$ cat config.mk
export PLATFORM = ihp-sg13g2
export DESIGN_NAME = core_branch_predict_unit
export DESIGN_NICKNAME = d
export VERILOG_FILES = /design/src/rtl/core_branch_predict_unit.sv
export SDC_FILE = /design/constraint.sdc
export NUM_CORES = 1
export LEC_CHECK = 0
export BUFFER_PORTS_ARGS = -buffer_cell sg13g2_buf_2
export CAP_MARGIN = 20
export CORE_UTILIZATION = 51
export DETAILED_ROUTE_END_ITERATION = 10
export PLACE_DENSITY = 0.74
export SLEW_MARGIN = 15
export SYNTH_ARGS = -nofsm -noshare
export SYNTH_HDL_FRONTEND = slang
export SYNTH_SLANG_ARGS = --single-unit
$ cat constraint.sdc
create_clock -name clk_i -period 2.9 [get_ports clk_i]
set_input_delay 0 -clock clk_i [delete_from_list [all_inputs] [get_ports clk_i]]
set_output_delay 0 -clock clk_i [all_outputs]
set_load 0.01 [all_outputs]
$ cat src/rtl/core_branch_predict_unit.sv
// core_branch_predict_unit: branch compare/target resolve plus direct-mapped BTB predictor with 2-bit counters.
`ifndef BR_OP_WIDTH
`define BR_OP_WIDTH 3
`define BR_EQ  3'd0
`define BR_NE  3'd1
`define BR_LT  3'd2
`define BR_GE  3'd3
`define BR_LTU 3'd4
`define BR_GEU 3'd5
`endif

module core_branch_predict_unit #(
    parameter int DATA_WIDTH  = 32,
    parameter int BTB_ENTRIES = 16,
    parameter int TAG_WIDTH   = 8,
    parameter int CNT_WIDTH   = 32
) (
    input  logic                    clk_i,
    input  logic                    rst_i,
    input  logic [DATA_WIDTH-1:0]   fetch_pc_i,
    output logic                    pred_taken_o,
    output logic [DATA_WIDTH-1:0]   pred_target_o,
    input  logic                    resolve_valid_i,
    input  logic [`BR_OP_WIDTH-1:0] BR_op_i,
    input  logic                    jump_i,
    input  logic                    jalr_i,
    input  logic [DATA_WIDTH-1:0]   pc_i,
    input  logic [DATA_WIDTH-1:0]   imm_val_i,
    input  logic [DATA_WIDTH-1:0]   regfile_rs1_i,
    input  logic [DATA_WIDTH-1:0]   regfile_rs2_i,
    input  logic                    pred_taken_i,
    input  logic [DATA_WIDTH-1:0]   pred_target_i,
    output logic                    branch_o,
    output logic [DATA_WIDTH-1:0]   brj_pc_o,
    output logic                    misaligned_o,
    output logic                    mispredict_o,
    output logic [DATA_WIDTH-1:0]   redirect_pc_o,
    output logic [CNT_WIDTH-1:0]    br_cnt_o,
    output logic [CNT_WIDTH-1:0]    mp_cnt_o
);
    localparam int IDX_W = $clog2(BTB_ENTRIES);

    logic [BTB_ENTRIES-1:0] valid_q, jmp_q;
    logic [TAG_WIDTH-1:0]   tag_q [BTB_ENTRIES];
    logic [DATA_WIDTH-1:0]  target_q [BTB_ENTRIES];
    logic [1:0]             ctr_q [BTB_ENTRIES];
    logic [CNT_WIDTH-1:0]   br_cnt_q, br_cnt_d, mp_cnt_q, mp_cnt_d;
    logic [1:0]             ctr_d;

    logic [IDX_W-1:0]      fidx, widx;
    logic [TAG_WIDTH-1:0]  ftag, wtag;
    logic                  fhit, whit;
    logic [DATA_WIDTH-1:0] sum, tgt;
    logic                  is_br, cmp, taken, train, wr_en;
    logic                  unused_ok;

    assign fidx          = fetch_pc_i[IDX_W+1:2];
    assign ftag          = fetch_pc_i[TAG_WIDTH+IDX_W+1:IDX_W+2];
    assign fhit          = valid_q[fidx] & (tag_q[fidx] == ftag);
    assign pred_taken_o  = fhit & (jmp_q[fidx] | ctr_q[fidx][1]);
    assign pred_target_o = pred_taken_o ? target_q[fidx] : '0;

    assign sum   = (jalr_i ? regfile_rs1_i : pc_i) + imm_val_i;
    assign tgt   = {sum[DATA_WIDTH-1:1], 1'b0};
    assign is_br = BR_op_i <= `BR_GEU;
    assign cmp   = (BR_op_i == `BR_EQ)  ? (regfile_rs1_i == regfile_rs2_i) :
                   (BR_op_i == `BR_NE)  ? (regfile_rs1_i != regfile_rs2_i) :
                   (BR_op_i == `BR_LT)  ? ($signed(regfile_rs1_i) <  $signed(regfile_rs2_i)) :
                   (BR_op_i == `BR_GE)  ? ($signed(regfile_rs1_i) >= $signed(regfile_rs2_i)) :
                   (BR_op_i == `BR_LTU) ? (regfile_rs1_i <  regfile_rs2_i) :
                   (BR_op_i == `BR_GEU) ? (regfile_rs1_i >= regfile_rs2_i) : 1'b0;
    assign taken = resolve_valid_i & (jump_i | (is_br & cmp));

    assign branch_o      = taken;
    assign brj_pc_o      = resolve_valid_i ? tgt : '0;
    assign misaligned_o  = taken & tgt[1];
    assign mispredict_o  = resolve_valid_i & ((taken != pred_taken_i) | (taken & (pred_target_i != tgt)));
    assign redirect_pc_o = !resolve_valid_i ? '0 : taken ? tgt : pc_i + DATA_WIDTH'(4);

    // Training is looked up by the resolving PC, independent of the fetch-side read.
    assign widx  = pc_i[IDX_W+1:2];
    assign wtag  = pc_i[TAG_WIDTH+IDX_W+1:IDX_W+2];
    assign whit  = valid_q[widx] & (tag_q[widx] == wtag);
    assign train = resolve_valid_i & ~misaligned_o & (is_br | jump_i);
    assign wr_en = train & (whit | taken);

    always_comb begin
        ctr_d    = jump_i ? 2'd3 :
                   !whit  ? 2'd2 :
                   taken  ? ((ctr_q[widx] == 2'd3) ? 2'd3 : ctr_q[widx] + 2'd1) :
                            ((ctr_q[widx] == 2'd0) ? 2'd0 : ctr_q[widx] - 2'd1);
        br_cnt_d = br_cnt_q + CNT_WIDTH'(train & ~&br_cnt_q);
        mp_cnt_d = mp_cnt_q + CNT_WIDTH'(mispredict_o & ~&mp_cnt_q);
    end

    always_ff @(posedge clk_i) begin
        if (rst_i) begin
            for (int i = 0; i < BTB_ENTRIES; i++) begin
                valid_q[i]  <= 1'b0;
                jmp_q[i]    <= 1'b0;
                tag_q[i]    <= '0;
                target_q[i] <= '0;
                ctr_q[i]    <= 2'b01;
            end
            br_cnt_q <= '0;
            mp_cnt_q <= '0;
        end else begin
            if (wr_en) begin
                valid_q[widx] <= 1'b1;
                jmp_q[widx]   <= jump_i;
                tag_q[widx]   <= wtag;
                ctr_q[widx]   <= ctr_d;
                if (taken) target_q[widx] <= tgt;
            end
            br_cnt_q <= br_cnt_d;
            mp_cnt_q <= mp_cnt_d;
        end
    end

    assign br_cnt_o  = br_cnt_q;
    assign mp_cnt_o  = mp_cnt_q;
    assign unused_ok = ^{fetch_pc_i, pc_i, sum};
endmodule

# Word-level counts from Yosys, hierarchy flattened
# Memory sizes are Yosys's and may differ from the RTL's.
# Index checks and enable logic that the tools add are counted.
[op_classes]
n_addsub = 6
n_lt_le_gt_ge = 8
n_eq_ne = 12
muxes = 43
bitwise = 20
n_reduce_logical = 10
[op_table]
columns = ["op", "count"]
rows = [
  ["2-to-1 mux 32 bit", 5],
  ["adder 32 x 1 -> 32 bit", 2],
  ["greater-or-equal comparator 32 bit", 2],
  ["< comparator 32 bit", 2],
  ["!= test 32 bit", 2],
  ["AND reduction 32 bit", 2],
  ["adder 32 x 3 -> 32 bit, second input constant", 1],
  ["adder 32 bit", 1],
  ["== test 32 bit", 1],
  ["2-to-1 mux 31 bit", 1],
  ["OR reduction 31 bit", 1],
  ["2-to-1 mux 1 bit", 22],
  ["bitwise mux 16 bit", 1],
  ["== test 8 bit", 2],
  ["bitwise OR 16 bit", 1],
  ["bitwise AND 1 bit", 13],
  ["binary-select mux 1 bit (select 4 bit)", 3],
  ["2-to-1 mux 2 bit", 6],
  ["2-to-1 mux 4 bit", 3],
  ["< comparator 4 x 5 -> 1 bit, second input constant", 2],
  ["2-to-1 mux 8 bit", 1],
  ["OR reduction 8 bit", 1],
  ["== test 3 x 2 -> 1 bit, second input constant", 2],
  ["== test 3 bit, second input constant", 2],
  ["other kinds (15)", 20],
]
[word_totals]
ff_bits = 96
ram_bits = 656
inputBits = 201
output_inout_bits = 164
word_cells = 106
n_memories = 3
[mem_list]
columns = ["memory", "words", "word_bits", "read_ports", "rd_ports_with_merged_regs", "write_ports", "line_no", "rtl"]
rows = [
  ["target_q", 16, 31, 1, 0, 16, "45", "logic [DATA_WIDTH-1:0] target_q [BTB_ENTRIES];"],
  ["tag_q", 16, 8, 2, 0, 16, "44", "logic [TAG_WIDTH-1:0] tag_q [BTB_ENTRIES];"],
  ["ctr_q", 16, 2, 2, 0, 16, "46", "logic [1:0] ctr_q [BTB_ENTRIES];"],
]

# Logic depth before layout (Yosys ltp)
# Gate-level depths: netlist of the first run.
[logic_depth]
depth_word = 20
mapped_depth = 24
mapped_depth_nobuf = 14

# Worst setup path before layout of the first run
# Ideal clock, no wire load.
[synth_path]
kind = "input to register"
start = "input port jalr_i"
end = "register mp_cnt_q[20] (netlist: mp_cnt_o[20])"
setup_ps = 118
t_arrival_ps = 2456
required_ps = 2782
slack_ps = 325
path_stages = 23
n_path_buf = 9
path_cell_list = "buf_8 > mux2_1 > buf_8 > xnor2_1 > or2_1 > buf_2 > o21ai_1 > buf_4 > a21oi_2 > o21ai_1 > buf_4 > a221oi_1 > buf_4 > a21o_2 > xnor2_1 > buf_8 > xnor2_1 > nand4_1 > nor4_2 > buf_8 > buf_8 > nor3_2 > mux2_1"
[synth_via]
elab_chain_cells = 8
[synth_rtl]
columns = ["element", "line_no", "rtl"]
rows = [
  ["from (decl)", "26", "input logic jalr_i,"],
  ["2-to-1 mux 32 bit", "63", "assign sum = (jalr_i ? regfile_rs1_i : pc_i) + imm_val_i;"],
  ["adder 32 bit", "63", ""],
  ["!= test 32 bit", "77", "assign mispredict_o = resolve_valid_i & ((taken != pred_taken_i) | (taken & (pred_target_i != tgt)));"],
  ["bitwise AND 1 bit", "77", ""],
  ["bitwise OR 1 bit", "77", ""],
  ["bitwise AND 1 bit", "77", ""],
  ["bitwise AND 1 bit", "93", "mp_cnt_d = mp_cnt_q + CNT_WIDTH'(mispredict_o & ~&mp_cnt_q);"],
  ["adder 32 x 1 -> 32 bit", "93", ""],
  ["to (signal assigned)", "116", "mp_cnt_q <= mp_cnt_d;"],
  ["to (decl)", "47", "logic [CNT_WIDTH-1:0] br_cnt_q, br_cnt_d, mp_cnt_q, mp_cnt_d;"],
]
# No other way between the ends.
# A chain may end at the register's enable or synchronous reset.

==> flow_metrics.tcl, run 1 <==
set metrics [dict create \
    status "finished, violations left" \
    violations "fanout limit" \
    finalCritPeriodShare_pct 96.9 \
    grt_pass1_wl_microns 291000 \
    p_switching_mw 4.95 \
    ff2ff_path_depth 14 \
    dieArea_sq_um 196000 \
    critical_path_class "in2reg" \
    drv_fanout 1 \
    p_total_mw 25.9 \
    htree_levels 4 \
    synth_warnings 1 \
    synth_ff_type "dfrbpq_1" \
    diodes 0 \
    wl_metal2_microns 101000 \
    worstPathRequired_ps 3130 \
    whs_endpoint "tag_q[8][6]" \
    max_slew_margin_pct 74.8 \
    holdPathStages 4 \
    ant_nets 0 \
    crit_arrival_ps 3040 \
    worstSkewPairLatency_ps 360 \
    max_stage_delay_ps 360 \
    min_from "pc_i[12]" \
    rrSetupSlack_ps 250 \
    swShare_pct 19.1 \
    hold_viol 0 \
    wl_per_cell_microns 32.1 \
    dr_wl_metal4_microns 8460 \
    gp_congestion 0.619 \
    timing.fmax_ghz 0.356 \
    die_h_microns 443 \
    nets 6330 \
    cts_max_path_buffers 3 \
    clockPowerShare_pct 33.8 \
    yosys.area.top_type_share_pct 43.4 \
    yosys.area.top_type "dfrbpq_1" \
    drtIter0Drc 2411 \
    max_slew.worst_pin.slew_ps 632 \
    worst_clock_skew_ps 13.9 \
    cp_common_cell "buf_2" \
    metal3_wirelength_microns 87500 \
    worstSetupStartpointType "input port" \
    wl_microns 197000 \
    crit_fanout 8 \
    dp_hpwl_microns 156000 \
    vias_per_cell 6.12 \
    cts_tree "built" \
    cap_violations 0 \
    cts_buffers 111 \
    synth.cell_area_sq_um 84900 \
    synth_area_leaders "dfrbpq_1 (43%), mux4_1 (11%), mux2_1 (9.7%), nor2b_1 (5.1%), nand2_1 (4.0%)" \
    taps 0 \
    post-route-min-period_ps 2810 \
    place_area_sq_um 96300 \
    synth_sequential_area_ratio_pct 43.4 \
    path_cells "buf_2, buf_2, buf_8, buf_1, mux4_1, mux4_1, xnor2_1, nand2_1, nor3_1, nand2_1, mux2_1, nor3_1, buf_2, nand4_1, buf_4, buf_4, mux2_1" \
    first_global_vias 38200 \
    crit_path_end_kind "flip-flop" \
    clock_sinks 752 \
    powerDensity_nw_per_um2 255 \
    synth_seq_cells 752 \
    ir_worst_vdd_uv 9200 \
    leakage_nw 4580 \
    slew_viol_final 0 \
    die_w_microns 443 \
    critPathSlowestCell "buf_1" \
    holdCritPathClass "in2reg" \
    initial_core_util_pct 51.5 \
    drive_gt1_share_pct 12.2 \
    setup_viol 0 \
    comb_power_share_pct 11.8 \
    grt_max_degree 17 \
    rsz0062_at_grt "true" \
    layout_common_cells "dfrbpq_1 (752), tiehi (752), buf_1 (512)" \
    intPower_mw 21.0 \
    overflow 0 \
    nFillCells 8267 \
    synthCells 4752 \
    ioPinCount 365 \
    r2r-end "target_q[14][6]" \
    stdcell_area_sq_um 102000 \
    core-area_sq_um 165000 \
    num_vias 37500 \
    remaining_drc_errors 0 \
    synth_cell_types 38 \
    grt_antenna_before_repair 0 \
    grt_usage_pct 12.7 \
    startpoint "pc_i[2]" \
    io_buffer_count 342 \
    area_growth_pct 19.7 \
    clk_pin_slew_ps 30 \
    postSynthAreaPerCell_sq_um 17.9 \
    timing.rr.start "tag_q[15][3]" \
    firstDrtPassIters 5 \
    rows 107 \
    p_seq_share_pct 54.4 \
    cts_root_buf "buf_16" \
]
## per-stage QoR
step / hold slack, ps / util, % / TNS, ps / setup WS [ps] / cells
floorplan: 79.9 / - / 0 / 325 / 5504
global placement: 242 / 58.4 / -12780 / -270 / 6002
detailed placement: 253 / 58.4 / -29920 / -348 / 6002
CTS: 1.66 / 61.6 / 0 / 5.01 / 6120
global route: 18.2 / 61.7 / -68.3 / -68.3 / 6129
finish: 67.2 / 61.7 / 0 / 90.0 / 6129
## power by group through the flow
stage | Clock, mW | Combinational, mW | Sequential (mW)
after CTS | 8.79 | 3.02 | 14.1
after global routing | 9.16 | 3.32 | 14.1
after detailed placement | 0 | 3.00 | 14.2
after global placement | 0 | 2.97 | 14.2
after floorplan | 0 | 1.99 | 14.2
final | 8.78 | 3.06 | 14.1
## cells in the mapped netlist, types with 16 or more instances
cell type,count
and2_1,117
mux2_1,456
or2_1,25
a21o_1,48
o21ai_1,292
nor4_1,35
nor2b_1,474
nor3_1,93
buf_4,65
nand3b_1,16
nand2_1,463
and4_1,22
a22oi_1,24
and3_1,39
nand4_1,50
xnor2_1,110
nand2b_1,118
mux4_1,254
a221oi_1,21
buf_8,27
a21oi_1,153
xor2_1,66
inv_1,170
buf_1,403
nand3_1,109
buf_2,102
nor2_1,203
dfrbpq_1,752
## cell families (layout without fill, tap and decap cells)
family	count (synthesis)	count (layout)	share of synthesized area (%)
AOI/OAI and AO/OA	544	544	6.24
other	2	754	0.0171
xor gates and xnor gates	176	176	3.01
and+or+nand+nor	1799	1799	18.6
DFF	752	752	43.4
muxes	710	710	21.1
buffers and inverters	769	1394	7.59
## worst max path at each step
stage / end / slack, ps / cells past startpoint
floorplan: mp_cnt_o[20] / 330 / 23
global placement: mp_cnt_o[27] / -270 / 20
detailed placement: mp_cnt_o[25] / -350 / 20
CTS: mispredict_o / 5 / 19
global route: mispredict_o / -70 / 20
finish: target_q[14][6] / 90 / 17
## critical path: cells and delay by family
| kind | cells | cell delay (ps) |
|---|---|---|
| buf+inv | 7 | 1230 |
| mux | 4 | 930 |
| simple gates | 5 | 770 |
| xor+xnor | 1 | 90 |
## area by class of cell
cell class | instances | area, sq um | share of cell area, %
tie cells | 754 | 5470 | 5.39
flip-flops and latches | 752 | 36800 | 36.3
clock buffers | 113 | 5130 | 5.04
repair buffers | 1111 | 11600 | 11.4
multi-input cells | 3229 | 41700 | 41.0
inverters | 170 | 925 | 0.911
## layer usage
metal / part of all wire [%] / up-vias / track usage [%]
Metal3: 44 / 1053 / 20.4
Metal1: - / 19000 / -
Metal4: 4.3 / 14 / 0.627
Metal2: 51 / 17400 / 30.6
Metal5: 0.045 / - / 0
## state kept, by name, summed over array words and instances, names as in the netlist
name,count
jmp_q,16
ctr_q,32
br_cnt_o,32
target_q,496
valid_q,16
tag_q,128
mp_cnt_o,32
## repair_timing
item | in CTS | in global routing
hold buffers | 5 | 0
setup buffers | 0 | 9
pin swaps | 0 | 22
setup endpoints to repair | 1 | 39
endpoints found under the hold margin | 10 | 0
gates resized for setup | 2 | 14
(Power assumes the default switching activity.)
==> run 2: changes to the inputs <==
Clock period 2.9 ns to 3.2 ns, I/O delays scaled along.
==> flow_metrics.tcl, run 2 (synthesized netlist as in run 1, its figures left out) <==
set metrics [dict create \
    critical_path_class "in2reg" \
    setup_viol 0 \
    reg.largest.list "target_q: 496 flops, tag_q: 128 flops" \
    ioPinCount 365 \
    max_slew.worst_pin.slew_ps 649 \
    diodes 0 \
    vias_per_cell 6.20 \
    dp_hpwl_microns 151000 \
    timing.fmax_ghz 0.330 \
    holdCritPathClass "in2reg" \
    ir_worst_vdd_uv 5120 \
    io_buffer_count 342 \
    metal3_wirelength_microns 87600 \
    firstDrtPassIters 5 \
    status "finished, violations left" \
    ff2ff_path_depth 14 \
    dr_wl_metal4_microns 7660 \
    taps 0 \
    clock_sinks 752 \
    nFillCells 8373 \
    first_global_vias 37600 \
    drive_gt1_share_pct 10.7 \
    worst_clock_skew_ps 14.0 \
    htree_levels 4 \
    hold_viol 0 \
    remaining_drc_errors 0 \
    die_w_microns 443 \
    clk_pin_slew_ps 20 \
    gp_congestion 0.607 \
    final_util_pct 59.7 \
    ant_nets 0 \
    grt_pass1_wl_microns 287000 \
    core-area_sq_um 165000 \
    cts_root_buf "buf_16" \
    worstPathRequired_ps 3440 \
    layout_common_cells "dfrbpq_1 (752), tiehi (752), nor2b_1 (474)" \
    violations "fanout limit" \
    worstSkewPairLatency_ps 360 \
    rsz0062_at_grt "true" \
    initial_core_util_pct 51.5 \
    wl_per_cell_microns 32.4 \
    dieArea_sq_um 196000 \
    max_slew_margin_pct 74.1 \
    slew_viol_final 0 \
    top_register "target_q" \
    nets 6161 \
    grt_antenna_before_repair 1 \
    cts_buffers 111 \
    finalCritPeriodShare_pct 94.7 \
    powerDensity_nw_per_um2 238 \
    leakage_nw 4720 \
    crit_fanout 8 \
    grt_usage_pct 12.5 \
    grt_max_degree 17 \
    drtIter0Drc 2147 \
    die_h_microns 443 \
    num_vias 36900 \
    crit_path_end_kind "flip-flop" \
    wl_metal2_microns 97900 \
    cts_max_path_buffers 3 \
    area_growth_pct 15.9 \
    worstSetupStartpointType "input port" \
    cap_violations 0 \
    post-route-min-period_ps 3030 \
    largest_reg_flops 496 \
    drv_fanout 1 \
    wl_microns 193000 \
    holdPathStages 5 \
    crit_arrival_ps 3270 \
    overflow 0 \
    cts_tree "built" \
    rows 107 \
    setup_tns_ps 0 \
]
## run 2: metal layers
layer	up-vias	global-route usage (%)	part of all wire (%)
Metal5	-	0	0.035
Metal4	8	0.390	4.0
Metal3	1013	20.5	45
Metal2	17300	29.8	51
Metal1	18600	-	-
## run 2: final cells by class
class	instances	area, sq um	area share (%)
clock buffers	113	5130	5.21
inverters	170	925	0.940
multi-input cells	3229	41600	42.3
flip-flops and latches	752	36800	37.4
tie cells	754	5470	5.56
repair buffers	942	8430	8.57
## run 2: path summary, 6_finish.rpt
check,startpoint,to,slack (ps)
worst max-delay path,pc_i[9],mp_cnt_o[29],170
worst min-delay path,jump_i,ctr_q[14][1],130
worst max register to register,tag_q[15][1],target_q[0][26],450
worst min register to register,target_q[11][0],target_q[11][0],280
## run 2: repair_timing
item                                    4_1_cts  5_1_grt
hold endpoints to repair                     22        0
setup buffers                                 0       10
hold buffers                                  9        0
gates resized for setup                       0        7
endpoints found under the setup margin        0       39
## run 2: critical path: stages
cell and delay, ps:
dlygate4sd3_1 370, buf_2 140, nor4_1 180, a21o_1 180, a21o_1 140, a21oi_1 70
a221oi_1 250, nand2b_1 140, buf_1 160, nor2_1 100, nor3_1 130, nand4_1 200
nor4_2 180, nand4_1 150, buf_1 110, nor4_2 210, buf_8 160, buf_1 150
nor3_1 90, mux2_1 140
## run 2: metrics by stage
step	area [sq um]	setup slack [ps]	power, mW	cells	hold slack (ps)
3_3_place_gp	93000	-96.8	15.4	5828	259
3_5_place_dp	93000	-183	15.5	5828	246
5_1_grt	98400	-66.9	24.0	5960	37.3
2_1_floorplan	90400	625	14.7	5504	79.9
6_report	98400	170	23.4	5960	125
4_1_cts	98300	30.2	23.4	5950	31.6
## run 2: power breakdown
group          switching, mW  internal (mW)  total, mW
registers             0.0195           12.8       12.8
clock network           2.85           5.13       7.98
logic                   1.60           1.03       2.63
==> run 3: changes to the inputs <==
Settings changed: PLACE_DENSITY 0.74 to 0.81, SLEW_MARGIN 15 to 0.
==> flow_metrics.tcl, run 3 (synthesized netlist as in run 1, its figures left out) <==
set metrics [dict create \
    place_area_sq_um 93400 \
    dp_cells 5862 \
    finalCritPeriodShare_pct 95.8 \
    die_h_microns 443 \
    hold_viol 0 \
    cap_violations 0 \
    powerDensity_nw_per_um2 238 \
    holdCritPathClass "in2reg" \
    stdcell_area_sq_um 98800 \
    timing.final.ws_setup_ps 133 \
    worst_clock_skew_ps 31.3 \
    grt_pass1_wl_microns 292000 \
    violations "fanout limit" \
    first_global_vias 37600 \
    overflow 0 \
    clock_sinks 752 \
    htree_levels 4 \
    ioPinCount 365 \
    worstSetupStartpointType "input port" \
    remaining_drc_errors 0 \
    vias_per_cell 6.33 \
    nets 6199 \
    worstPathRequired_ps 3200 \
    crit_fanout 7 \
    clk_pin_slew_ps 30 \
    num_vias 38000 \
    leakage_nw 4760 \
    grt_usage_pct 12.7 \
    io_buffer_count 342 \
    setup_viol 0 \
    status "finished, violations left" \
    drive_gt1_share_pct 10.9 \
    grt_max_degree 17 \
    slew_viol_final 0 \
    rows 107 \
    wl_microns 198000 \
    cts_root_buf "buf_16" \
    drtIter0Drc 2489 \
    drv_fanout 1 \
    seq_area_sq_um 36800 \
    crit_arrival_ps 3070 \
    taps 0 \
    worstSkewPairLatency_ps 370 \
    layout_common_cells "dfrbpq_1 (752), tiehi (752), nor2b_1 (474)" \
    top_register "target_q" \
    layout.cells.non_filler 5999 \
    dp_hpwl_microns 154000 \
    cts_max_path_buffers 3 \
    reg.largest.list "target_q: 496 flops, tag_q: 128 flops" \
    dpl_worst_slack_ps -186 \
    ir_worst_vdd_uv 5920 \
    die_w_microns 443 \
    post-route-min-period_ps 3070 \
    ant_nets 0 \
    gp_congestion 0.616 \
    crit_path_end_kind "primary output" \
    firstDrtPassIters 5 \
    initial_core_util_pct 51.5 \
    max_slew.worst_pin.slew_ps 743 \
    wl_per_cell_microns 33.0 \
    cts_tree "built" \
    nFillCells 8091 \
    core-area_sq_um 165000 \
    largest_reg_flops 496 \
    dieArea_sq_um 196000 \
    area_growth_pct 16.4 \
    critical_path_class "in2out" \
    rsz0062_at_grt "true" \
    grt_antenna_before_repair 2 \
    timing.fmax_ghz 0.326 \
    max_slew_margin_pct 70.4 \
    cts_buffers 111 \
    multi_input_area_sq_um 41600 \
]
[run 3: cell count changes in the layout (fill, tap and decap cells not counted), moves of 2 or more]
cell and change:
nor3_2 +2, buf_4 +8, mux2_2 +3, nor3_1 -2
mux2_1 -3, buf_1 +24, buf_8 +7
[run 3: where the power goes]
part,internal [mW],switching [mW]
Combinational,1.08,1.65
Sequential,12.8,0.0204
Clock,5.13,2.84
Total,19.0,4.51
[run 3: per-layer routing]
metal	up-vias	wire [microns]	share of wire, %	global-route usage, %
Metal3	1415	87700	44	20.3
Metal2	17800	98700	50	30.9
Metal5	-	380	0.19	0.0502
Metal4	35	11000	5.6	0.726
Metal1	18700	-	-	-
[run 3: area by class of cell]
class,instances,share of cell area [%]
Sequential cell,752,37.3
Clock buffer,113,5.19
Multi-Input combinational cell,3229,42.1
Timing Repair Buffer,980,8.94
Inverter,170,0.936
Tie cell,754,5.54
Antenna cell,1,0.00551
[run 3: per-stage QoR]
step | hold WS (ps) | util [%] | power [mW] | TNS, ps
after floorplan | 79.9 | - | 14.7 | 0
after global placement | 244 | 56.7 | 15.5 | -2560
after detailed placement | 245 | 56.7 | 15.5 | -5240
after CTS | 5.05 | 59.9 | 23.4 | 0
after global routing | 37.8 | 60.0 | 24.0 | -37.6
final | 81.1 | 60.0 | 23.5 | 0
[run 3: path summary, 6_finish.rpt]
check	to	depth (start not counted)	slack [ps]	start
setup reg to reg	target_q[12][4]	15	360	tag_q[15][5]
hold reg to reg	target_q[14][0]	1	280	target_q[14][0]
setup / recovery	mispredict_o	19	130	pc_i[12]
hold / removal	tag_q[4][4]	4	80	pc_i[10]
[run 3: worst max-delay path, cell delays in order]
cell and delay [ps]:
dlygate4sd3_1 370, buf_2 90, mux2_2 190, xnor2_1 210, nor2_2 140, and3_1 190
nand3_1 190, and4_1 180, a21o_1 180, nand2_1 90, o21ai_1 130, nor4_2 200
nand4_1 190, buf_1 100, or4_1 260, buf_8 110, buf_2 80, and2_1 80
buf_2 80
[run 3: repair_timing]
item / 4_1_cts / 5_1_grt
resized for setup: 0 / 11
pin swaps: 3 / 13
endpoints found under the hold margin: 12 / 0
hold buffers: 8 / 0
endpoints found under the setup margin: 1 / 2
setup buffers: 3 / 12
